This run uses the ASAP7 PDK with modified .lib files. The gates' delay, capacitance and power values were changed, so the results differ from those of the original ASAP7. The other PDK files (.lef, .gds, wire RC) are unchanged.

### src/rtl/pwm_capture_if.sv
// PWM capture bus: the measured PWM/direction inputs and the measurement results.
// The master side drives the PWM pair and consumes results; the slave side is the capture block.
interface pwm_capture_if #(
    parameter int unsigned CNT_W = 16
);
    logic             pwm_in;
    logic             dir_in;
    logic [CNT_W-1:0] high_cnt;
    logic [CNT_W-1:0] period_cnt;
    logic             dir_out;
    logic             meas_valid;
    logic             timeout;

    modport master (
        output pwm_in,
        output dir_in,
        input  high_cnt,
        input  period_cnt,
        input  dir_out,
        input  meas_valid,
        input  timeout
    );

    modport slave (
        input  pwm_in,
        input  dir_in,
        output high_cnt,
        output period_cnt,
        output dir_out,
        output meas_valid,
        output timeout
    );
endinterface

### src/rtl/pwm_capture.sv
// PWM capture: measures high time and period of an asynchronous PWM input, rising edge to
// rising edge, and samples the direction input at the closing edge. Reports a stuck level
// when no edge is seen for TIMEOUT cycles.
// Optional glitch filter on the synchronised PWM input: define PWM_CAP_GLITCH_FILTER_EN.
module pwm_capture #(
    parameter int unsigned CNT_W    = 16,
    parameter int unsigned TIMEOUT  = 65535,
    parameter int unsigned FILT_LEN = 4
) (
    input  logic          clk,
    input  logic          rst,
    pwm_capture_if.slave  bus
);
    localparam int unsigned TmoW = $clog2(TIMEOUT + 1);
    localparam logic [CNT_W-1:0] CntMax = '1;

    typedef enum logic [1:0] {StIdle, StHigh, StLow} state_e;

    state_e           state_q, state_d;
    logic [1:0]       pwm_sync_q, dir_sync_q;
    logic             pwm_s, dir_s, pwm_f;
    logic             pwm_q;
    logic             rise, fall;
    logic [TmoW-1:0]  tmo_cnt_q, tmo_cnt_d;
    logic             tmo_hit;
    logic [CNT_W-1:0] hi_q, hi_d, lo_q, lo_d;
    logic [CNT_W-1:0] hi_inc, lo_inc;
    logic [CNT_W:0]   period_sum;
    logic [CNT_W-1:0] period_clamp;
    logic [CNT_W-1:0] high_cnt_q, high_cnt_d, period_cnt_q, period_cnt_d;
    logic             dir_out_q, dir_out_d;
    logic             valid_q, valid_d;
    logic             tmo_flag_q, tmo_flag_d;

    // Two-flop synchronisers for the asynchronous inputs
    always_ff @(posedge clk or negedge rst) begin
        if (!rst) begin
            pwm_sync_q <= '0;
            dir_sync_q <= '0;
        end else begin
            pwm_sync_q <= {pwm_sync_q[0], bus.pwm_in};
            dir_sync_q <= {dir_sync_q[0], bus.dir_in};
        end
    end

    assign pwm_s = pwm_sync_q[1];
    assign dir_s = dir_sync_q[1];

`ifdef PWM_CAP_GLITCH_FILTER_EN
    localparam int unsigned FiltW = $clog2(FILT_LEN + 1);

    logic             filt_q, filt_d;
    logic [FiltW-1:0] filt_cnt_q, filt_cnt_d;

    // Filtered level follows pwm_s only after FILT_LEN consecutive differing samples
    always_comb begin
        filt_d     = filt_q;
        filt_cnt_d = '0;
        if (pwm_s != filt_q) begin
            if (filt_cnt_q == FiltW'(FILT_LEN - 1)) begin
                filt_d = pwm_s;
            end else begin
                filt_cnt_d = filt_cnt_q + 1'b1;
            end
        end
    end

    // Glitch filter state
    always_ff @(posedge clk or negedge rst) begin
        if (!rst) begin
            filt_q     <= 1'b0;
            filt_cnt_q <= '0;
        end else begin
            filt_q     <= filt_d;
            filt_cnt_q <= filt_cnt_d;
        end
    end

    assign pwm_f = filt_q;
`else
    assign pwm_f = pwm_s;
`endif

    assign rise = pwm_f & ~pwm_q;
    assign fall = ~pwm_f & pwm_q;

    // Edge-free cycle counter; holds at the hit value so it cannot re-fire while idle
    always_comb begin
        tmo_hit = (tmo_cnt_q == TmoW'(TIMEOUT - 1));
        if (rise || fall) begin
            tmo_cnt_d = '0;
        end else if (tmo_hit) begin
            tmo_cnt_d = tmo_cnt_q;
        end else begin
            tmo_cnt_d = tmo_cnt_q + 1'b1;
        end
    end

    // Saturating accumulators and the clamped period sum
    always_comb begin
        hi_inc       = (hi_q == CntMax) ? hi_q : hi_q + 1'b1;
        lo_inc       = (lo_q == CntMax) ? lo_q : lo_q + 1'b1;
        period_sum   = {1'b0, hi_q} + {1'b0, lo_q};
        period_clamp = period_sum[CNT_W] ? CntMax : period_sum[CNT_W-1:0];
    end

    // Measurement FSM: next state, accumulators and result latching
    always_comb begin
        state_d      = state_q;
        hi_d         = hi_q;
        lo_d         = lo_q;
        high_cnt_d   = high_cnt_q;
        period_cnt_d = period_cnt_q;
        dir_out_d    = dir_out_q;
        valid_d      = 1'b0;
        tmo_flag_d   = tmo_flag_q;
        unique case (state_q)
            StIdle: begin
                if (rise) begin
                    state_d    = StHigh;
                    hi_d       = CNT_W'(1);
                    lo_d       = '0;
                    tmo_flag_d = 1'b0;
                end
            end
            StHigh: begin
                if (fall) begin
                    state_d = StLow;
                    lo_d    = CNT_W'(1);
                end else if (tmo_hit) begin
                    high_cnt_d   = pwm_f ? CntMax : '0;
                    period_cnt_d = '0;
                    dir_out_d    = dir_s;
                    valid_d      = 1'b1;
                    tmo_flag_d   = 1'b1;
                    state_d      = StIdle;
                end else begin
                    hi_d = hi_inc;
                end
            end
            StLow: begin
                if (rise) begin
                    high_cnt_d   = hi_q;
                    period_cnt_d = period_clamp;
                    dir_out_d    = dir_s;
                    valid_d      = 1'b1;
                    hi_d         = CNT_W'(1);
                    lo_d         = '0;
                    state_d      = StHigh;
                end else if (tmo_hit) begin
                    high_cnt_d   = pwm_f ? CntMax : '0;
                    period_cnt_d = '0;
                    dir_out_d    = dir_s;
                    valid_d      = 1'b1;
                    tmo_flag_d   = 1'b1;
                    state_d      = StIdle;
                end else begin
                    lo_d = lo_inc;
                end
            end
            default: state_d = StIdle;
        endcase
    end

    // State, accumulators and output registers
    always_ff @(posedge clk or negedge rst) begin
        if (!rst) begin
            state_q      <= StIdle;
            pwm_q        <= 1'b0;
            tmo_cnt_q    <= '0;
            hi_q         <= '0;
            lo_q         <= '0;
            high_cnt_q   <= '0;
            period_cnt_q <= '0;
            dir_out_q    <= 1'b0;
            valid_q      <= 1'b0;
            tmo_flag_q   <= 1'b0;
        end else begin
            state_q      <= state_d;
            pwm_q        <= pwm_f;
            tmo_cnt_q    <= tmo_cnt_d;
            hi_q         <= hi_d;
            lo_q         <= lo_d;
            high_cnt_q   <= high_cnt_d;
            period_cnt_q <= period_cnt_d;
            dir_out_q    <= dir_out_d;
            valid_q      <= valid_d;
            tmo_flag_q   <= tmo_flag_d;
        end
    end

    assign bus.high_cnt   = high_cnt_q;
    assign bus.period_cnt = period_cnt_q;
    assign bus.dir_out    = dir_out_q;
    assign bus.meas_valid = valid_q;
    // The rising edge that ends a stuck-level report clears the flag in its detection cycle
    assign bus.timeout    = tmo_flag_q & ~rise;
endmodule

### src/flat_wrapper.sv
// flat-port wrapper written by rule: the top's interface ports become plain ports
module pwm_capture_flat 
#(
    parameter int unsigned CNT_W    = 16,
    parameter int unsigned TIMEOUT  = 65535,
    parameter int unsigned FILT_LEN = 4
)
  (clk, rst, bus_pwm_in, bus_dir_in, bus_high_cnt, bus_period_cnt, bus_dir_out, bus_meas_valid, bus_timeout);
  pwm_capture_if #(.CNT_W(CNT_W)) bus_i ();
  input  logic clk;
  input  logic rst;
  input wire logic [$bits(bus_i.pwm_in)-1:0] bus_pwm_in;
  input wire logic [$bits(bus_i.dir_in)-1:0] bus_dir_in;
  output wire logic [$bits(bus_i.high_cnt)-1:0] bus_high_cnt;
  output wire logic [$bits(bus_i.period_cnt)-1:0] bus_period_cnt;
  output wire logic [$bits(bus_i.dir_out)-1:0] bus_dir_out;
  output wire logic [$bits(bus_i.meas_valid)-1:0] bus_meas_valid;
  output wire logic [$bits(bus_i.timeout)-1:0] bus_timeout;
  assign bus_i.pwm_in = bus_pwm_in;
  assign bus_i.dir_in = bus_dir_in;
  assign bus_high_cnt = bus_i.high_cnt;
  assign bus_period_cnt = bus_i.period_cnt;
  assign bus_dir_out = bus_i.dir_out;
  assign bus_meas_valid = bus_i.meas_valid;
  assign bus_timeout = bus_i.timeout;
  pwm_capture #(.CNT_W(CNT_W), .TIMEOUT(TIMEOUT), .FILT_LEN(FILT_LEN)) u_core (.clk(clk), .rst(rst), .bus(bus_i));
endmodule
### config.mk
export PLATFORM = asap7
export DESIGN_NAME = pwm_capture_flat
export DESIGN_NICKNAME = d
export VERILOG_FILES = /design/src/rtl/pwm_capture_if.sv /design/src/rtl/pwm_capture.sv /design/src/flat_wrapper.sv
export SDC_FILE = /design/constraint.sdc
export NUM_CORES = 1
export LEC_CHECK = 0
export BC_NLDM_LIB_FILES = /design/modified/asap7sc7p5t_AO_RVT_FF_nldm_211120.lib /design/modified/asap7sc7p5t_INVBUF_RVT_FF_nldm_220122.lib /design/modified/asap7sc7p5t_OA_RVT_FF_nldm_211120.lib /design/modified/asap7sc7p5t_SIMPLE_RVT_FF_nldm_211120.lib /design/modified/asap7sc7p5t_SEQ_RVT_FF_nldm_220123.lib
export BUFFER_PORTS_ARGS = -buffer_cell BUFx2_ASAP7_75t_R
export CAP_MARGIN = 10
export CORE_MARGIN = 1.5
export CORE_UTILIZATION = 49
export CORNER = BC
export DETAILED_ROUTE_END_ITERATION = 12
export GPL_TIMING_DRIVEN = 0
export PLACE_DENSITY_LB_ADDON = 0.2
export SLEW_MARGIN = 20
export SYNTH_ARGS = -nofsm -noshare
export SYNTH_HDL_FRONTEND = slang
export SYNTH_SLANG_ARGS = --single-unit
### constraint.sdc
# times in ps, capacitances in fF
create_clock -name clk -period 889 [get_ports clk]
set_input_delay 88.9 -clock clk [delete_from_list [all_inputs] [get_ports clk]]
set_output_delay 88.9 -clock clk [all_outputs]
set_load 1 [all_outputs]
### asap7_excerpts/config.mk
# Some lines of asap7/config.mk
# A value set with ?= is a default, which the design's own settings replace.
export DONT_USE_CELLS          = *x1p*_ASAP7* *xp*_ASAP7*
export DONT_USE_CELLS          += SDF* ICG*
export IO_PLACER_H             ?= M4
export IO_PLACER_V             ?= M5
export MIN_ROUTING_LAYER       ?= M2
export MIN_CLK_ROUTING_LAYER   ?= M4
export MAX_ROUTING_LAYER       ?= M7
### asap7_excerpts/tech.lef
# Some lines of asap7/lef/asap7_tech_1x_201209.lef
LAYER M2
  TYPE ROUTING ;
  DIRECTION HORIZONTAL ;
  WIDTH 0.018 ;
  PITCH 0.045 0.036 ;
END M2
LAYER M3
  TYPE ROUTING ;
  DIRECTION VERTICAL ;
  PITCH 0.036 ;
  WIDTH 0.018 ;
END M3
LAYER M4
  TYPE ROUTING ;
  DIRECTION HORIZONTAL ;
  PITCH 0.048 ;
  WIDTH 0.024 ;
END M4
LAYER M5
  TYPE ROUTING ;
  DIRECTION VERTICAL ;
  PITCH 0.048 ;
  WIDTH 0.024 ;
END M5
LAYER M6
  TYPE ROUTING ;
  DIRECTION HORIZONTAL ;
  PITCH 0.064 ;
  WIDTH 0.032 ;
END M6
LAYER M7
  TYPE ROUTING ;
  DIRECTION VERTICAL ;
  PITCH 0.064 ;
  WIDTH 0.032 ;
  TYPE ROUTING ;
  DIRECTION VERTICAL ;
END M7
# Some lines of asap7/lef/asap7sc7p5t_28_R_1x_220121a.lef
SITE asap7sc7p5t
  CLASS CORE ;
  SIZE 0.054 BY 0.270 ;
END asap7sc7p5t
### asap7_excerpts/setRC.tcl
# Some lines of asap7/setRC.tcl
# kohm/um and fF/um, for estimates until the routed wires are extracted.
set_layer_rc -layer M2 -resistance 4.62311E-02 -capacitance 1.84542E-01
set_layer_rc -layer M3 -resistance 3.63251E-02 -capacitance 1.53955E-01
set_layer_rc -layer M4 -resistance 2.03083E-02 -capacitance 1.89434E-01
set_layer_rc -layer M5 -resistance 1.93005E-02 -capacitance 1.71593E-01
set_layer_rc -layer M6 -resistance 1.18619E-02 -capacitance 1.76146E-01
set_layer_rc -layer M7 -resistance 1.25311E-02 -capacitance 1.47030E-01
set_wire_rc -signal -resistance 3.23151E-02 -capacitance 1.73323E-01
set_wire_rc -clock -resistance 5.13971E-02 -capacitance 1.44549E-01
### asap7_excerpts/modified/cells.lib
/* Modified .lib (not the original ASAP7 values) */
/* Excerpt of the modified library that the flow read. Cells: for some kinds of gate, the type with
   the most instances after synthesis of the first run. Some cells of the worst setup path after
   synthesis of the first run are included. Delay tables are given for some arcs of that path, cut
   to the rows and columns near its slews and loads. Of an arc's conditions, only those that set its
   delay on the path are kept. The other tables are samples, cut to their first index points. Units
   and nominal conditions, the same in each file, are given once. Other cells, attributes and tables
   are omitted. */
/* /design/modified/asap7sc7p5t_AO_RVT_FF_nldm_211120.lib (modified) */
library (asap7sc7p5t_AO_RVT_FF_nldm_211120) {
  delay_model : table_lookup;
  capacitive_load_unit (1,ff);
  leakage_power_unit : "1pW";
  time_unit : "1ps";
  voltage_unit : "1V";
  nom_voltage : 0.77;
  lu_table_template (delay_template_7x7_x1) {
    variable_1 : input_net_transition;
    variable_2 : total_output_net_capacitance;
  }
  power_lut_template (power_template_7x7_x1) {
    variable_1 : input_transition_time;
    variable_2 : total_output_net_capacitance;
  }
  cell (AO21x1_ASAP7_75t_R) {
    area : 0.08748;
    leakage_power () {
      value : 72.1733;
    }
    pin (Y) {
      direction : output;
      function : "(A1 * A2) + (B)";
      internal_power () {
        related_pin : "B";
        when : "(!A1 * !A2)";
        rise_power (power_template_7x7_x1) {
          index_1 ("5, 10, 20");
          index_2 ("0.72, 1.44, 2.88");
          values ( \
            "0.0809659, 0.084775, 0.0880782", \
            "0.0770783, 0.0802126, 0.0836316", \
            "0.074802, 0.0776432, 0.0812539" \
          );
        }
      }
    }
    pin (A1) {
      direction : input;
      capacitance : 0.595208;
    }
    pin (A2) {
      direction : input;
      capacitance : 0.608806;
    }
    pin (B) {
      direction : input;
      capacitance : 0.609084;
    }
  }
  cell (AO221x1_ASAP7_75t_R) {
    area : 0.1458;
    pin (Y) {
      direction : output;
      function : "(A1 * A2) + (B1 * B2) + (C)";
      timing () {
        related_pin : "B1";
        timing_sense : positive_unate;
        timing_type : combinational;
        when : "(A1 * !A2 * B2 * !C)";
        cell_rise (delay_template_7x7_x1) {
          index_1 ("5, 10");
          index_2 ("0.72, 1.44");
          values ( \
            "25.4091, 29.317", \
            "27.4369, 31.3323" \
          );
        }
      }
    }
    pin (A1) {
      direction : input;
      capacitance : 0.503422;
    }
    pin (A2) {
      direction : input;
      capacitance : 0.470604;
    }
    pin (B1) {
      direction : input;
      capacitance : 0.547618;
    }
    pin (B2) {
      direction : input;
      capacitance : 0.516083;
    }
    pin (C) {
      direction : input;
      capacitance : 0.513036;
    }
  }
}
/* /design/modified/asap7sc7p5t_INVBUF_RVT_FF_nldm_220122.lib (modified) */
library (asap7sc7p5t_INVBUF_RVT_FF_nldm_211120) {
  lu_table_template (delay_template_7x7_x1) {
    variable_1 : input_net_transition;
    variable_2 : total_output_net_capacitance;
  }
  cell (BUFx2_ASAP7_75t_R) {
    area : 0.0729;
    leakage_power () {
      value : 126.989;
    }
    pin (Y) {
      direction : output;
      function : "A";
    }
    pin (A) {
      direction : input;
      capacitance : 0.450093;
    }
  }
  cell (BUFx3_ASAP7_75t_R) {
    area : 0.08748;
    pin (Y) {
      direction : output;
      function : "A";
      timing () {
        related_pin : "A";
        timing_sense : positive_unate;
        timing_type : combinational;
        cell_fall (delay_template_7x7_x1) {
          index_1 ("10, 20, 40, 80, 160");
          index_2 ("1.44, 2.88, 5.76");
          values ( \
            "26.3374, 29.4155, 34.5909", \
            "32.2284, 35.2993, 40.4844", \
            "40.9827, 44.2996, 49.7146", \
            "53.323, 56.9151, 62.6384", \
            "70.22, 74.1943, 80.5002" \
          );
        }
      }
    }
    pin (A) {
      direction : input;
      capacitance : 0.54094;
    }
  }
  cell (INVx1_ASAP7_75t_R) {
    area : 0.04374;
    leakage_power () {
      value : 50.8813;
    }
    pin (Y) {
      direction : output;
      function : "!A";
      timing () {
        related_pin : "A";
        timing_sense : negative_unate;
        timing_type : combinational;
        cell_rise (delay_template_7x7_x1) {
          index_1 ("5, 10");
          index_2 ("0.72, 1.44");
          values ( \
            "5.61139, 7.74504", \
            "7.20825, 9.56193" \
          );
        }
      }
    }
    pin (A) {
      direction : input;
      capacitance : 0.587996;
    }
  }
}
/* /design/modified/asap7sc7p5t_OA_RVT_FF_nldm_211120.lib (modified) */
library (asap7sc7p5t_OA_RVT_FF_nldm_211120) {
  lu_table_template (delay_template_7x7_x1) {
    variable_1 : input_net_transition;
    variable_2 : total_output_net_capacitance;
  }
  power_lut_template (power_template_7x7_x1) {
    variable_1 : input_transition_time;
    variable_2 : total_output_net_capacitance;
  }
  cell (OA21x2_ASAP7_75t_R) {
    area : 0.10206;
    leakage_power () {
      value : 110.105;
    }
    pin (Y) {
      direction : output;
      function : "(A1 * B) + (A2 * B)";
      internal_power () {
        related_pin : "B";
        when : "(!A1 * A2)";
        rise_power (power_template_7x7_x1) {
          index_1 ("5, 10, 20");
          index_2 ("1.44, 2.88");
          values ( \
            "0.218889, 0.229019", \
            "0.212941, 0.222399", \
            "0.208147, 0.214914" \
          );
        }
      }
    }
    pin (A1) {
      direction : input;
      capacitance : 0.439033;
    }
    pin (A2) {
      direction : input;
      capacitance : 0.460428;
    }
    pin (B) {
      direction : input;
      capacitance : 0.451788;
    }
  }
  cell (OA22x2_ASAP7_75t_R) {
    area : 0.1458;
    pin (Y) {
      direction : output;
      function : "(A1 * B1) + (A1 * B2) + (A2 * B1) + (A2 * B2)";
      timing () {
        related_pin : "B1";
        timing_sense : positive_unate;
        timing_type : combinational;
        when : "(A1 * A2 * !B2)";
        cell_fall (delay_template_7x7_x1) {
          index_1 ("5, 10, 20");
          index_2 ("1.44, 2.88, 5.76");
          values ( \
            "33.9847, 38.509, 45.9868", \
            "36.0401, 40.5695, 48.0544", \
            "40.2784, 44.7692, 52.1489" \
          );
        }
      }
    }
    pin (A1) {
      direction : input;
      capacitance : 0.433678;
    }
    pin (A2) {
      direction : input;
      capacitance : 0.46121;
    }
    pin (B1) {
      direction : input;
      capacitance : 0.399874;
    }
    pin (B2) {
      direction : input;
      capacitance : 0.438926;
    }
  }
}
/* /design/modified/asap7sc7p5t_SIMPLE_RVT_FF_nldm_211120.lib (modified) */
library (asap7sc7p5t_SIMPLE_RVT_FF_nldm_250407) {
  lu_table_template (delay_template_7x7) {
    variable_1 : input_net_transition;
    variable_2 : total_output_net_capacitance;
  }
  cell (AND3x1_ASAP7_75t_R) {
    area : 0.08748;
    cell_leakage_power : 118.003;
    leakage_power () {
      value : 118.003;
    }
    pin (Y) {
      direction : output;
      function : "(A * B * C)";
      timing () {
        related_pin : "A";
        timing_sense : positive_unate;
        timing_type : combinational;
        cell_rise (delay_template_7x7) {
          index_1 ("5, 10");
          index_2 ("0.72, 1.44");
          values ( \
            "21.4861, 24.9781", \
            "23.199, 26.6716" \
          );
        }
      }
    }
    pin (A) {
      direction : input;
      capacitance : 0.529191;
    }
    pin (B) {
      direction : input;
      capacitance : 0.496082;
    }
    pin (C) {
      direction : input;
      capacitance : 0.522788;
    }
  }
  cell (MAJx2_ASAP7_75t_R) {
    area : 0.13122;
    cell_leakage_power : 185.336;
    leakage_power () {
      value : 185.336;
    }
    pin (Y) {
      direction : output;
      function : "(A * B) + (A * C) + (B * C)";
      timing () {
        related_pin : "A";
        timing_sense : positive_unate;
        timing_type : combinational;
        cell_rise (delay_template_7x7) {
          index_1 ("5, 10");
          index_2 ("1.44, 2.88");
          values ( \
            "23.6116, 27.2646", \
            "25.6637, 29.3111" \
          );
        }
      }
    }
    pin (A) {
      direction : input;
      capacitance : 0.587479;
    }
    pin (B) {
      direction : input;
      capacitance : 1.11312;
    }
    pin (C) {
      direction : input;
      capacitance : 0.958583;
    }
  }
  cell (NAND2x1_ASAP7_75t_R) {
    area : 0.08748;
    cell_leakage_power : 107.344;
    leakage_power () {
      value : 107.344;
    }
    pin (Y) {
      direction : output;
      function : "(!A) + (!B)";
      timing () {
        related_pin : "A";
        timing_sense : negative_unate;
        timing_type : combinational;
        cell_rise (delay_template_7x7) {
          index_1 ("5, 10");
          index_2 ("0.72, 1.44, 2.88");
          values ( \
            "11.3998, 14.3431, 20.0645", \
            "13.8092, 16.7701, 22.5304" \
          );
        }
      }
    }
    pin (A) {
      direction : input;
      capacitance : 0.895553;
    }
    pin (B) {
      direction : input;
      capacitance : 0.896856;
    }
  }
  cell (NOR2x1_ASAP7_75t_R) {
    area : 0.08748;
    cell_leakage_power : 39.4507;
    leakage_power () {
      value : 39.4507;
    }
    pin (Y) {
      direction : output;
      function : "(!A * !B)";
      timing () {
        related_pin : "A";
        timing_sense : negative_unate;
        timing_type : combinational;
        cell_rise (delay_template_7x7) {
          index_1 ("5, 10, 20");
          index_2 ("0.72, 1.44, 2.88");
          values ( \
            "13.1111, 16.7614, 23.901", \
            "15.4661, 19.2329, 26.4082", \
            "18.5001, 22.9912, 30.9642" \
          );
        }
      }
    }
    pin (A) {
      direction : input;
      capacitance : 0.969602;
    }
    pin (B) {
      direction : input;
      capacitance : 0.982729;
    }
  }
  cell (OR2x2_ASAP7_75t_R) {
    area : 0.08748;
    cell_leakage_power : 194.374;
    leakage_power () {
      value : 194.374;
    }
    pin (Y) {
      direction : output;
      function : "(A) + (B)";
    }
    pin (A) {
      direction : input;
      capacitance : 0.510966;
    }
    pin (B) {
      direction : input;
      capacitance : 0.509117;
    }
  }
  cell (OR3x1_ASAP7_75t_R) {
    area : 0.08748;
    pin (Y) {
      direction : output;
      function : "(A) + (B) + (C)";
      timing () {
        related_pin : "C";
        timing_sense : positive_unate;
        timing_type : combinational;
        cell_fall (delay_template_7x7) {
          index_1 ("10, 20, 40");
          index_2 ("0.72, 1.44, 2.88, 5.76");
          values ( \
            "25.1716, 28.3023, 33.4973, 42.5088", \
            "27.2489, 30.3652, 35.5626, 44.582", \
            "30.3613, 33.5804, 38.9279, 48.0747" \
          );
        }
      }
    }
    pin (A) {
      direction : input;
      capacitance : 0.581789;
    }
    pin (B) {
      direction : input;
      capacitance : 0.545736;
    }
    pin (C) {
      direction : input;
      capacitance : 0.575179;
    }
  }
  cell (TIEHIx1_ASAP7_75t_R) {
    area : 0.04374;
    cell_leakage_power : 1.45294;
    leakage_power () {
      value : 1.45294;
    }
    pin (H) {
      direction : output;
      function : "1";
    }
  }
  cell (XNOR2x2_ASAP7_75t_R) {
    area : 0.16038;
    cell_leakage_power : 162.083;
    leakage_power () {
      value : 162.083;
    }
    pin (Y) {
      direction : output;
      function : "(A * B) + (!A * !B)";
      timing () {
        related_pin : "B";
        timing_sense : non_unate;
        timing_type : combinational;
        cell_rise (delay_template_7x7) {
          index_1 ("5, 10, 20");
          index_2 ("1.44, 2.88");
          values ( \
            "30.015, 33.3792", \
            "32.187, 35.5409", \
            "36.0858, 39.4376" \
          );
        }
      }
    }
    pin (A) {
      direction : input;
      capacitance : 0.995661;
    }
    pin (B) {
      direction : input;
      capacitance : 0.933193;
    }
  }
}
/* /design/modified/asap7sc7p5t_SEQ_RVT_FF_nldm_220123.lib (modified) */
library (asap7sc7p5t_SEQ_RVT_FF_nldm_220123) {
  lu_table_template (delay_template_7x7) {
    variable_1 : input_net_transition;
    variable_2 : total_output_net_capacitance;
  }
  power_lut_template (passive_power_template_7x1) {
    variable_1 : input_transition_time;
  }
  cell (DFFASRHQNx1_ASAP7_75t_R) {
    area : 0.37908;
    leakage_power () {
      value : 331.768;
    }
    pin (QN) {
      direction : output;
      function : "IQN";
      timing () {
        related_pin : "CLK";
        timing_sense : non_unate;
        timing_type : rising_edge;
        cell_fall (delay_template_7x7) {
          index_1 ("5, 10");
          index_2 ("1.44, 2.88");
          values ( \
            "73.1977, 84.6294", \
            "75.98, 87.413" \
          );
        }
      }
    }
    pin (CLK) {
      direction : input;
      capacitance : 0.367301;
      internal_power () {
        when : "(!D * !RESETN * !SETN * !QN)";
        rise_power (passive_power_template_7x1) {
          index_1 ("5, 10");
          values ( \
            "0.2007, 0.197796" \
          );
        }
      }
    }
    pin (D) {
      direction : input;
      capacitance : 0.455103;
    }
    pin (RESETN) {
      direction : input;
      capacitance : 0.586124;
    }
    pin (SETN) {
      direction : input;
      capacitance : 0.850056;
    }
    ff (IQN,IQNN) {
      clear : "!SETN";
      clocked_on : "CLK";
      next_state : "!D";
      preset : "!RESETN";
    }
  }
}
The following results are with the modified .lib, not the original.
### The excerpt's cells in the synthesized netlist of the first run

Instances and area
* DFFASRHQNx1: count 90, area of all instances 34.117 µm²
* AO21x1: count 63, area of all instances 5.511 µm²
* INVx1: count 53, area of all instances 2.318 µm²
* OA21x2: count 48, area of all instances 4.899 µm²
* NAND2x1: count 35, area of all instances 3.062 µm²
* OR2x2: count 29, area of all instances 2.537 µm²
* BUFx2: count 28, area of all instances 2.041 µm²
* AND3x1: count 24, area of all instances 2.100 µm²
* OR3x1: count 23, area of all instances 2.012 µm²
* XNOR2x2: count 19, area of all instances 3.047 µm²
* BUFx3: count 13, area of all instances 1.137 µm²
* MAJx2: count 8, area of all instances 1.050 µm²
* NOR2x1: count 8, area of all instances 0.700 µm²
* AO221x1: count 5, area of all instances 0.729 µm²
* OA22x2: count 4, area of all instances 0.583 µm²
* TIEHIx1: count 1, area of all instances 0.044 µm²
* types not in the excerpt (25): count 150, area of all instances 18.517 µm²
* all cells: count 601, area of all instances 84.404 µm²

### Cell delays on the worst setup path before layout of the first run

OpenSTA, ideal clock, no wires.

* path kind: register to register
* launch clock arrival: 0.0 ps

Arcs
* DFFASRHQNx1: pins CLK -> QN, transitions rise -> fall, input transition 0.0 ps, load 2.54 fF, cell delay 79.1 ps, output arrival 79.1 ps
* BUFx3: pins A -> Y, transitions fall -> fall, input transition 45.2 ps, load 4.56 fF, cell delay 49.1 ps, output arrival 128.2 ps
* OA211x2: pins C -> Y, transitions fall -> fall, input transition 23.2 ps, load 0.58 fF, cell delay 56.4 ps, output arrival 184.6 ps
* OR3x1: pins C -> Y, transitions fall -> fall, input transition 18.0 ps, load 1.81 fF, cell delay 31.3 ps, output arrival 215.9 ps
* OA211x2: pins A1 -> Y, transitions fall -> fall, input transition 17.0 ps, load 0.54 fF, cell delay 41.7 ps, output arrival 257.6 ps
* BUFx3: pins A -> Y, transitions fall -> fall, input transition 16.2 ps, load 3.19 fF, cell delay 33.6 ps, output arrival 291.2 ps
* OA22x2: pins B1 -> Y, transitions fall -> fall, input transition 17.0 ps, load 1.28 fF, cell delay 38.5 ps, output arrival 329.7 ps
* OA21x2: pins A1 -> Y, transitions fall -> fall, input transition 15.0 ps, load 0.84 fF, cell delay 32.6 ps, output arrival 362.4 ps
* XNOR2x2: pins B -> Y, transitions fall -> rise, input transition 12.1 ps, load 0.55 fF, cell delay 30.9 ps, output arrival 393.3 ps
* AO221x1: pins B1 -> Y, transitions rise -> rise, input transition 9.5 ps, load 0.46 fF, cell delay 25.8 ps, output arrival 419.1 ps

* data arrival time: 419.1 ps
* required time: 861.5 ps
* slack: 442.4 ps

The following results are with the modified .lib, not the original.
==> results of run 1 <==
[cells in the mapped netlist, types with 6 or more instances]
library cell	count	share of area (%)
AND3x1	24	2.5
XNOR2x2	19	3.6
INVx1	53	2.7
XOR2x2	16	3.0
OA21x2	48	5.8
NAND2x1	35	3.6
OR3x1	23	2.4
AND2x2	18	1.9
OR5x1	7	0.97
AO21x1	63	6.5
OAI21x1	36	5.0
AOI22x1	16	2.8
OR2x2	29	3.0
DFFASRHQNx1	90	40
BUFx6f	6	1.0
BUFx3	13	1.3
OR4x1	12	1.5
NOR2x1	8	0.83
BUFx2	28	2.4
MAJx2	8	1.2
[report_power, final]
group | switching, mW | internal [mW] | total (mW)
clock | 0.0418 | 0.0218 | 0.0636
combinational | 0.0829 | 0.0698 | 0.153
sequential | 0.0172 | 0.0829 | 0.100
total | 0.142 | 0.175 | 0.316
[through the flow]
stage / hold slack, ps / cells / total power, mW
finish: 9.17 / 845 / 0.316
global route: 0.582 / 845 / 0.333
CTS: 3.09 / 844 / 0.319
detailed placement: 53.3 / 826 / 0.255
global placement: 52.4 / 824 / 0.251
floorplan: 52.1 / 690 / 0.221
[cell type report]
class	instances	area [µm²]
clock inverter	4	0.306
multi-input combinational	407	43.5
buffer	50	4.39
tap	96	2.80
inverter	53	2.32
sequential	90	34.1
timing repair buffer	44	3.73
tie	90	3.94
clock buffer	11	1.17
fill	940	73.1
[metal layers]
| layer | wire (µm) | track usage [%] | part of all wire, % |
|---|---|---|---|
| M7 | 0 | 0 | 0 |
| M6 | 0 | 0 | 0 |
| M5 | 29 | 1.64 | 1.8 |
| M4 | 113 | 2.09 | 7.1 |
| M3 | 835 | 15.7 | 53 |
| M2 | 609 | 16.5 | 38 |
[worst reg2reg max path, stage delays in order, from the launching register on]
cell	delay (ps)
DFFASRHQNx1	112
OR3x2	56
OR5x2	58
OR5x1	49
OA21x2	42
OAI21x1	48
BUFx6f	53
AO21x1	23
OA21x2	28
[cell families (layout without fill, tap and decap cells)]
| family | Yosys count | count (layout) |
|---|---|---|
| DFF | 90 | 90 |
| AOI/OAI and AO/OA | 191 | 191 |
| and+or+nand+nor | 172 | 172 |
| other | 1 | 90 |
| adders and majority gates | 9 | 9 |
| xor gates and xnor gates | 35 | 35 |
| buffers and inverters | 103 | 162 |
[how the worst min path moves through the flow]
stage	start	end	slack, ps	depth (start not counted)
after floorplan	u_core.dir_sync_q[0]$_DFF_PN0_	u_core.dir_sync_q[1]$_DFF_PN0_	52	1
after global placement	u_core.pwm_sync_q[0]$_DFF_PN0_	u_core.pwm_sync_q[1]$_DFF_PN0_	52	1
after detailed placement	u_core.dir_sync_q[0]$_DFF_PN0_	u_core.dir_sync_q[1]$_DFF_PN0_	53	1
after CTS	rst	u_core.bus.period_cnt[3]$_DFFE_PN0P_	3	2
after global routing	bus_dir_in	u_core.dir_sync_q[0]$_DFF_PN0_	0.6	2
final	bus_pwm_in	u_core.pwm_sync_q[0]$_DFF_PN0_	9	2
[registers in the layout, summed over array words and instances, names as in the netlist, 2 cells and up]
name                   cells
u_core.bus.high_cnt       16
u_core.hi_q               16
u_core.dir_sync_q          2
u_core.tmo_cnt_q          16
u_core.pwm_sync_q          2
u_core.lo_q               16
u_core.bus.period_cnt     16
u_core.state_q             2
==> reports/qor.txt, run 1 <==
status - complete, no violations
All-Layer GR Usage - 7.43%
CP Depth - 8
Avg Inst Size Synth - 0.140 µm²
dpl cell area - 94.5 µm²
CTS hold repair buffers - 3
Total Nets Final - 750
Critical path origin - u_core.lo_q[1]$_DFFE_PN0P_
CP Cell Sequence - OR3x2, OR5x2, OR5x1, OA21x2, OAI21x1, BUFx6f, AO21x1, OA21x2
simple-gate portion of the synthesized area - 18.8%
Worst-Skew Late Latency - 95 ps
Cell Area, Synth - 84.4 µm²
TritonCTS Buffers - 9
worst hold path type - primary input to register
Rows - 48
IO buf count - 38
Crit-path slowest cell - DFFASRHQNx1
ANT cells - 0
design area - 96.3 µm²
reg-to-reg endpoint - u_core.lo_q[9]$_DFFE_PN0P_
Vias/cell - 6.95
Post-Place Worst Slack - 408 ps
# IOs - 39
crit path time final - 489 ps
worst r2r src - u_core.lo_q[1]$_DFFE_PN0P_
post-synth cell types - 41
TritonCTS clock tree - done
1st-pass router iterations - 3
worst path bufs/invs - 1
Critical Path Start Type - register
Max Cap Viol - 0
Finish-stage setup viols - 0
Primary FF master, synth - DFFASRHQNx1
max-slew violation count - 0
clock sinks - 90
crit end category - register
CTS Root Cell - BUFx4
cell mode on critical path - OA21x2
slew margin rel. - 71.5%
# DRC - 0
worst-path fanout max - 10
clock tree buffer depth - 2
total gr overflow - 0
Layout area overhead - 14.1%
DP HPWL - 1.24 mm
R2R setup slack - 400 ps
xor/xnor share of the synthesized area - 6.65%
drt total wl - 1.59 mm
GP Congestion - 0.561
adder-cell area share of the yosys netlist - 1.49%
Reg2Reg Depth - 8
Crit path largest cell delay - 112 ps
vias in the first global route - 5,163
DRT iter0 DRCs - 171
max frequency - 2.04 GHz
post-synthesis cell count - 601
fraction of registers with async set/reset - 100%
post-CTS resize count - 0
post-layout util - 56.9%
Lkg Pwr - 74.6 nW
main combinational cell family by area after synthesis - compound AO/OA/AOI/OAI gates
PD cells - 3290 nW/µm²
RSZ-0062 raised after global routing - false
share of layout cells above drive strength 1 - 35.8%
postcts setup bufs - 0
Final Hold Viols - 0
CP Class - register to register
register bit total from synthesis - 90
first-pass GRT wire length - 2.55 mm
Syn. warnings - 1
Critical Path AT - 563 ps
area of the die - 260 µm²
Compound-Gate Fraction of Synth Area - 24.7%
most frequent cells in the layout - 90 x DFFASRHQNx1, 90 x TIEHIx1, 70 x BUFx2, 63 x AO21x1, 53 x INVx1
WL per Instance - 1.88 µm
final worst path period share - 55.1%
core outline area - 169 µm²
Initial Util - 49.8%
DRT antenna net count - 0
height of the chip - 16.1 µm
H-tree Lvls - 3
sequential fraction of the synthesis area - 40.4%
critical path endpoint - u_core.lo_q[9]$_DFFE_PN0P_
CP top delay family - simple AND/OR/NAND/NOR gates
Clock Pin Slew Worst Setup and Hold Paths - 32 ps
Max VDD drop - 1.06 mV
Worst Skew - 5.28 ps
via count - 5,871
largest net degree at the start of global routing - 45
DIE WIDTH - 16.1 µm
post-route setup slack - 400 ps
Slew @ Worst Pin - 91.1 ps
TNS Setup - 0 ps
Worst Path Required - 963 ps
Power figures use the tool's default switching activity.
==> run 2, diff against run 1 <==
- ABC_AREA: unset -> 1
- clock period: 889 -> 480 ps (I/O delays scaled with it)
The following results are with the modified .lib, not the original.
==> reports/qor.txt, run 2 <==
status - complete, no violations
Critical Path Start Type - register
worst hold path type - primary input to register
most numerous cell in the Yosys netlist - NAND2x1
Vias/cell - 6.20 (-11%)
top cells by count, synth - 181 x NAND2x1, 159 x INVx1, 90 x DFFASRHQNx1
Crit-path slowest cell - DFFASRHQNx1
TritonCTS Buffers - 9 (unchanged)
DRT antenna net count - 0 (unchanged)
cell taking the most area after synthesis - DFFASRHQNx1
crit path time final - 463 ps (-26.6 ps)
Worst Skew - 5.80 ps (+0.527 ps)
1st-pass router iterations - 4 (+1)
max frequency - 2.16 GHz (+5.7%)
first-pass GRT wire length - 2.91 mm (+14%)
post-CTS resize count - 0 (unchanged)
Compound-Gate Fraction of Synth Area - 16.2% (-8.5 points)
register bit total from synthesis - 90 (unchanged)
Slew @ Worst Pin - 103 ps (+12.2 ps)
GP Congestion - 0.580 (+3.3%)
drt total wl - 1.79 mm (+13%)
Critical Path AT - 536 ps (-27 ps)
dpl cell area - 107 µm² (+13%)
fraction of registers with async set/reset - 100% (unchanged)
Avg Inst Size Synth - 0.121 µm² (-14%)
largest net degree at the start of global routing - 40 (-11%)
adder-cell area share of the yosys netlist - 1.02% (-0.46 points)
design area - 110 µm² (+14%)
clock tree buffer depth - 2 (unchanged)
Filler cells - 1,134 (+21%)
Reg2Reg Depth - 10 (+2)
most frequent cells in the layout - 181 x NAND2x1, 159 x INVx1, 90 x DFFASRHQNx1, 90 x TIEHIx1, 74 x OAI21x1
PD cells - 4190 nW/µm² (+27%)
WL per Instance - 1.69 µm (-10%)
Crit path largest cell delay - 117 ps (+5 ps)
Max Cap Viol - 0 (unchanged)
WHS - 15.6 ps (+6.46 ps)
slew margin rel. - 67.7% (-3.8 points)
Total Nets Final - 957 (+28%)
via count - 6,571 (+12%)
post-layout util - 56.9% (about the same)
worst-path fanout max - 10 (unchanged)
area of the die - 291 µm² (+12%)
post-synth cell types - 37 (-9.8%)
Cell Area, Synth - 96.9 µm² (+15%)
main combinational cell family by area after synthesis - simple AND/OR/NAND/NOR gates
CP Cell Sequence - INVx1, AND3x1, NAND3x1, OR4x1, INVx1, NAND3x1, AOI21x1, BUFx3, OAI21x1, NAND2x1
Finish-stage setup viols - 0 (unchanged)
Worst-Skew Late Latency - 96 ps (about the same)
crit end category - register
All-Layer GR Usage - 7.78% (+0.35 points)
# IOs - 39 (unchanged)
total gr overflow - 0 (unchanged)
Critical path origin - u_core.hi_q[1]$_DFFE_PN0P_
TNS Setup - 0 ps (unchanged)
RSZ-0062 raised after global routing - false
Max VDD drop - 1.79 mV (+69%)
CP Class - register to register
sequential fraction of the synthesis area - 35.2% (-5.2 points)
clock sinks - 90 (unchanged)
Layout area overhead - 13.4%
TritonCTS clock tree - done
final cell count without fillers - 1,059 (+25%)
worst path bufs/invs - 3 (+2)
post-synthesis cell count - 800 (+33%)
core outline area - 193 µm² (+14%)
Post-Place Worst Slack - 8.86 ps (-399 ps)
ANT cells - 0 (unchanged)
Final Hold Viols - 0 (unchanged)
hold path startpoint - bus_pwm_in
most common cell after layout, fill and taps aside - NAND2x1
height of the chip - 17.1 µm (+5.8%)
WHS Path Cells - 4 (+2)
Syn. warnings - 1 (unchanged)
max-slew violation count - 0 (unchanged)
IO buf count - 38 (unchanged)
Rows - 51 (+6.3%)
xor/xnor share of the synthesized area - 2.98% (-3.7 points)
worst r2r src - u_core.hi_q[1]$_DFFE_PN0P_
CP top delay family - simple AND/OR/NAND/NOR gates
Initial Util - 50.1% (+0.31 points)
ranking of synthesized cells by area - DFFASRHQNx1 35%, NAND2x1 16%, OAI21x1 8.9%
DIE WIDTH - 17.1 µm (+5.8%)
H-tree Lvls - 3 (unchanged)
Primary FF master, synth - DFFASRHQNx1
final worst path period share - 96.4% (+41 points)
Worst Path Required - 554 ps (-409 ps)
Lkg Pwr - 86.5 nW (+16%)
post-route setup slack - 17.1 ps (-382 ps)
Clock Pin Slew Worst Setup and Hold Paths - 37 ps (+5 ps)
share of the synthesized area in the top cell type - 35.2% (-5.2 points)
CTS Root Cell - BUFx4
Final Power - 460 µW (+45%)
vias in the first global route - 5,999 (+16%)
simple-gate portion of the synthesized area - 34.2% (+15 points)
CP Depth - 10 (+2)
DRT iter0 DRCs - 107 (-37%)
DP HPWL - 1.43 mm (+16%)
placed insts - 1,031 (+25%)
share of layout cells above drive strength 1 - 21.9% (-14 points)
# DRC - 0 (unchanged)
run 2: changes by cell type in the layout (fill, tap and decap cells not counted), moves of 16 or more:
cell	previous run	this run
INVx1	53	159
OAI21x1	36	74
NAND2x1	35	181
AOI21x1	4	24
AO21x1	63	35
BUFx2	70	54
NOR2x1	8	31
OR3x1	23	0
OA21x2	48	6
XNOR2x2	19	2
run 2: worst reg2reg max path: stages, from the launching register on:
cell	delay, ps
DFFASRHQNx1	117
INVx1	45
AND3x1	47
NAND3x1	20
OR4x1	43
INVx1	17
NAND3x1	14
AOI21x1	39
BUFx3	59
OAI21x1	23
NAND2x1	18
run 2: kinds of logic after synthesis:
| group | count (synthesis) |
|---|---|
| and+or+nand+nor | 352 |
| buffers and inverters | 189 |
| AOI/OAI and AO/OA | 143 |
| DFF | 90 |
| xor gates and xnor gates | 18 |
| adders and majority gates | 7 |
| other | 1 |
run 2: area by class of cell:
class / instances / area (µm²) / area share (%)
Multi-Input combinational cell: 520 / 52.7 / 48.0
Sequential cell: 90 / 34.1 / 31.0
Inverter: 163 / 7.22 / 6.56
Timing Repair Buffer: 52 / 4.36 / 3.96
Tie cell: 90 / 3.94 / 3.58
Tap cell: 102 / 2.97 / 2.71
Buffer: 26 / 2.84 / 2.59
Clock buffer: 9 / 0.919 / 0.835
Clock inverter: 7 / 0.860 / 0.782
run 2: power breakdown:
group	internal [mW]	switching (mW)
clock network	0.0370	0.0914
registers	0.118	0.0156
logic	0.0656	0.132
total	0.221	0.239
run 2: metal layers:
metal | part of all wire [%] | wire length [µm] | GRT usage [%]
M6 | 0 | 0 | 0
M4 | 6.7 | 119 | 1.54
M3 | 50 | 898 | 16.0
M2 | 41 | 740 | 18.4
M5 | 1.6 | 29 | 1.80
M7 | 0 | 0 | 0
run 2: path summary, 6_finish.rpt:
path                                                           end  slack [ps]
worst min-delay path                u_core.pwm_sync_q[0]$_DFF_PN0_          16
worst min register to register      u_core.pwm_sync_q[1]$_DFF_PN0_          50
max in group asynchronous       u_core.bus.high_cnt[0]$_DFFE_PN0P_         407
worst max-delay path                   u_core.hi_q[10]$_DFFE_PN0P_          17
worst max register to register         u_core.hi_q[10]$_DFFE_PN0P_          17
min in group asynchronous          u_core.tmo_cnt_q[4]$_DFFE_PN0P_          20
run 2: repair_timing:
item                                    4_1_cts  5_1_grt
endpoints found under the hold margin        21        0
setup buffers                                 0        3
hold buffers                                  9        0
endpoints found under the setup margin        0       10
==> run 3, diff against run 2 <==
- CORE_ASPECT_RATIO: unset -> 0.9
The following results are with the modified .lib, not the original.
==> reports/qor.txt, run 3 (synthesized netlist as in run 2, its figures left out) <==
Critical Path AT - 546 ps (+10 ps)
Filler cells - 1,149 (+1.3%)
Critical Path Start Type - register
R2R setup slack - 24 ps (+7 ps)
worst-path fanout max - 10 (unchanged)
worst hold path type - primary input to register
Initial Util - 50.6% (+0.41 points)
Worst-Skew Late Latency - 96 ps (about the same)
H-tree Lvls - 3 (unchanged)
ANT cells - 0 (unchanged)
first-pass GRT wire length - 2.91 mm (about the same)
vias in the first global route - 5,889 (-1.8%)
max-slew violation count - 0 (unchanged)
Reg2Reg Depth - 10 (unchanged)
final worst path period share - 94.9% (-1.5 points)
most frequent cells in the layout - 181 x NAND2x1, 159 x INVx1, 90 x DFFASRHQNx1, 90 x TIEHIx1, 74 x OAI21x1
core outline area - 192 µm² (-0.81%)
Rows - 48 (-5.9%)
# DRC - 0 (unchanged)
CP Class - register to register
Clock Pin Slew Worst Setup and Hold Paths - 35 ps (-2 ps)
Critical path origin - u_core.hi_q[0]$_DFFE_PN0P_
WHS Path Cells - 4 (unchanged)
Worst Skew - 5.95 ps (+0.149 ps)
GP Congestion - 0.576 (-0.69%)
slew margin rel. - 67.8% (about the same)
status - complete, no violations
reg-to-reg endpoint - u_core.hi_q[5]$_DFFE_PN0P_
total gr overflow - 0 (unchanged)
max frequency - 2.19 GHz (+1.6%)
Lkg Pwr - 86.4 nW (about the same)
TritonCTS Buffers - 9 (unchanged)
clock sinks - 90 (unchanged)
Final Hold Viols - 0 (unchanged)
DP HPWL - 1.42 mm (-0.80%)
worst r2r src - u_core.hi_q[0]$_DFFE_PN0P_
Finish-stage setup viols - 0 (unchanged)
largest net degree at the start of global routing - 42 (+5.0%)
share of layout cells above drive strength 1 - 21.9% (unchanged)
height of the chip - 16.3 µm (-4.2%)
RSZ-0062 raised after global routing - false
placed insts - 1,025 (-0.58%)
area of the die - 291 µm² (about the same)
clock tree buffer depth - 2 (unchanged)
1st-pass router iterations - 4 (unchanged)
via count - 6,527 (-0.67%)
DIE WIDTH - 17.8 µm (+4.5%)
Total Nets Final - 958 (+0.10%)
Slew @ Worst Pin - 103 ps (-0.200 ps)
WL per Instance - 1.71 µm (+1.4%)
All-Layer GR Usage - 7.64% (-0.14 points)
DRT antenna net count - 0 (unchanged)
most common cell after layout, fill and taps aside - NAND2x1
Vias/cell - 6.20 (-0.10%)
post-CTS resize count - 0 (unchanged)
# IOs - 39 (unchanged)
hold path startpoint - bus_pwm_in
DRT iter0 DRCs - 88 (-18%)
drt total wl - 1.80 mm (+0.78%)
Hold EP - u_core.pwm_sync_q[0]$_DFF_PN0_
TritonCTS clock tree - done
IO buf count - 38 (unchanged)
Worst Path Required - 571 ps (+17 ps)
Max Cap Viol - 0 (unchanged)
Layout area overhead - 13.0%
final cell count without fillers - 1,053 (-0.57%)
crit path time final - 456 ps (-7.26 ps)
TNS Setup - 0 ps (unchanged)
CTS Root Cell - BUFx4
PD cells - 4160 nW/µm² (-0.76%)
crit end category - register
Max VDD drop - 2.12 mV (+18%)
[run 3: worst max-delay path by stage]
stage                                                       to  slack, ps  cells past startpoint
final                               u_core.hi_q[5]$_DFFE_PN0P_         24                     10
after global routing      u_core.bus.period_cnt[0]$_DFFE_PN0P_          7                     12
after CTS                 u_core.bus.period_cnt[0]$_DFFE_PN0P_          2                     12
after detailed placement  u_core.bus.period_cnt[1]$_DFFE_PN0P_          9                     12
after global placement    u_core.bus.period_cnt[1]$_DFFE_PN0P_          9                     12
after floorplan           u_core.bus.period_cnt[1]$_DFFE_PN0P_         56                     12
[run 3: area by class of cell]
cell class	count	area (µm²)	share of cell area, %
multi-input combinational	520	52.7	48.1
sequential	90	34.1	31.2
inverter	163	7.22	6.59
timing repair buffer	53	4.45	4.06
tie	90	3.94	3.59
buffer	26	2.84	2.60
tap	96	2.80	2.56
clock buffer	9	0.919	0.839
clock inverter	6	0.525	0.479
[run 3: stage by stage]
stage	total power, mW	util, %	setup slack [ps]	instance area, µm²	hold slack (ps)
after floorplan	0.291	-	56.2	101	17.4
after global placement	0.327	55.5	9.25	106	51.5
after detailed placement	0.330	55.8	8.87	107	51.7
after CTS	0.453	56.9	2.29	109	12.5
after global routing	0.481	57.1	6.77	110	12.1
final	0.455	57.1	24.4	110	18.1
[run 3: per-layer routing]
| metal | wire (µm) | GRT usage, % | up-vias |
|---|---|---|---|
| M6 | 0 | 0 | 0 |
| M1 | - | - | 2663 |
| M2 | 786 | 18.7 | 3619 |
| M5 | 26 | 1.35 | 0 |
| M4 | 109 | 1.84 | 32 |
| M3 | 878 | 15.1 | 213 |
| M7 | 0 | 0 | - |
[run 3: power breakdown]
group          total, mW  internal (mW)  switching [mW]
registers          0.133          0.118          0.0144
logic              0.202         0.0668           0.135
clock network      0.121         0.0352          0.0856
[run 3: timing repair]
item | 4_1_cts | 5_1_grt
hold endpoints to repair | 45 | 0
setup endpoints to repair | 0 | 18
hold buffers | 9 | 0
setup buffers | 0 | 4
[run 3: worst max-delay path: stages, from the launching register on]
cell,delay (ps)
DFFASRHQNx1,99
BUFx3,45
NOR2x2,21
NAND2x1,29
OR4x1,44
OR4x2,49
OAI21x1,31
AOI21x1,41
BUFx6f,58
NAND2x1,18
NAND2x1,11
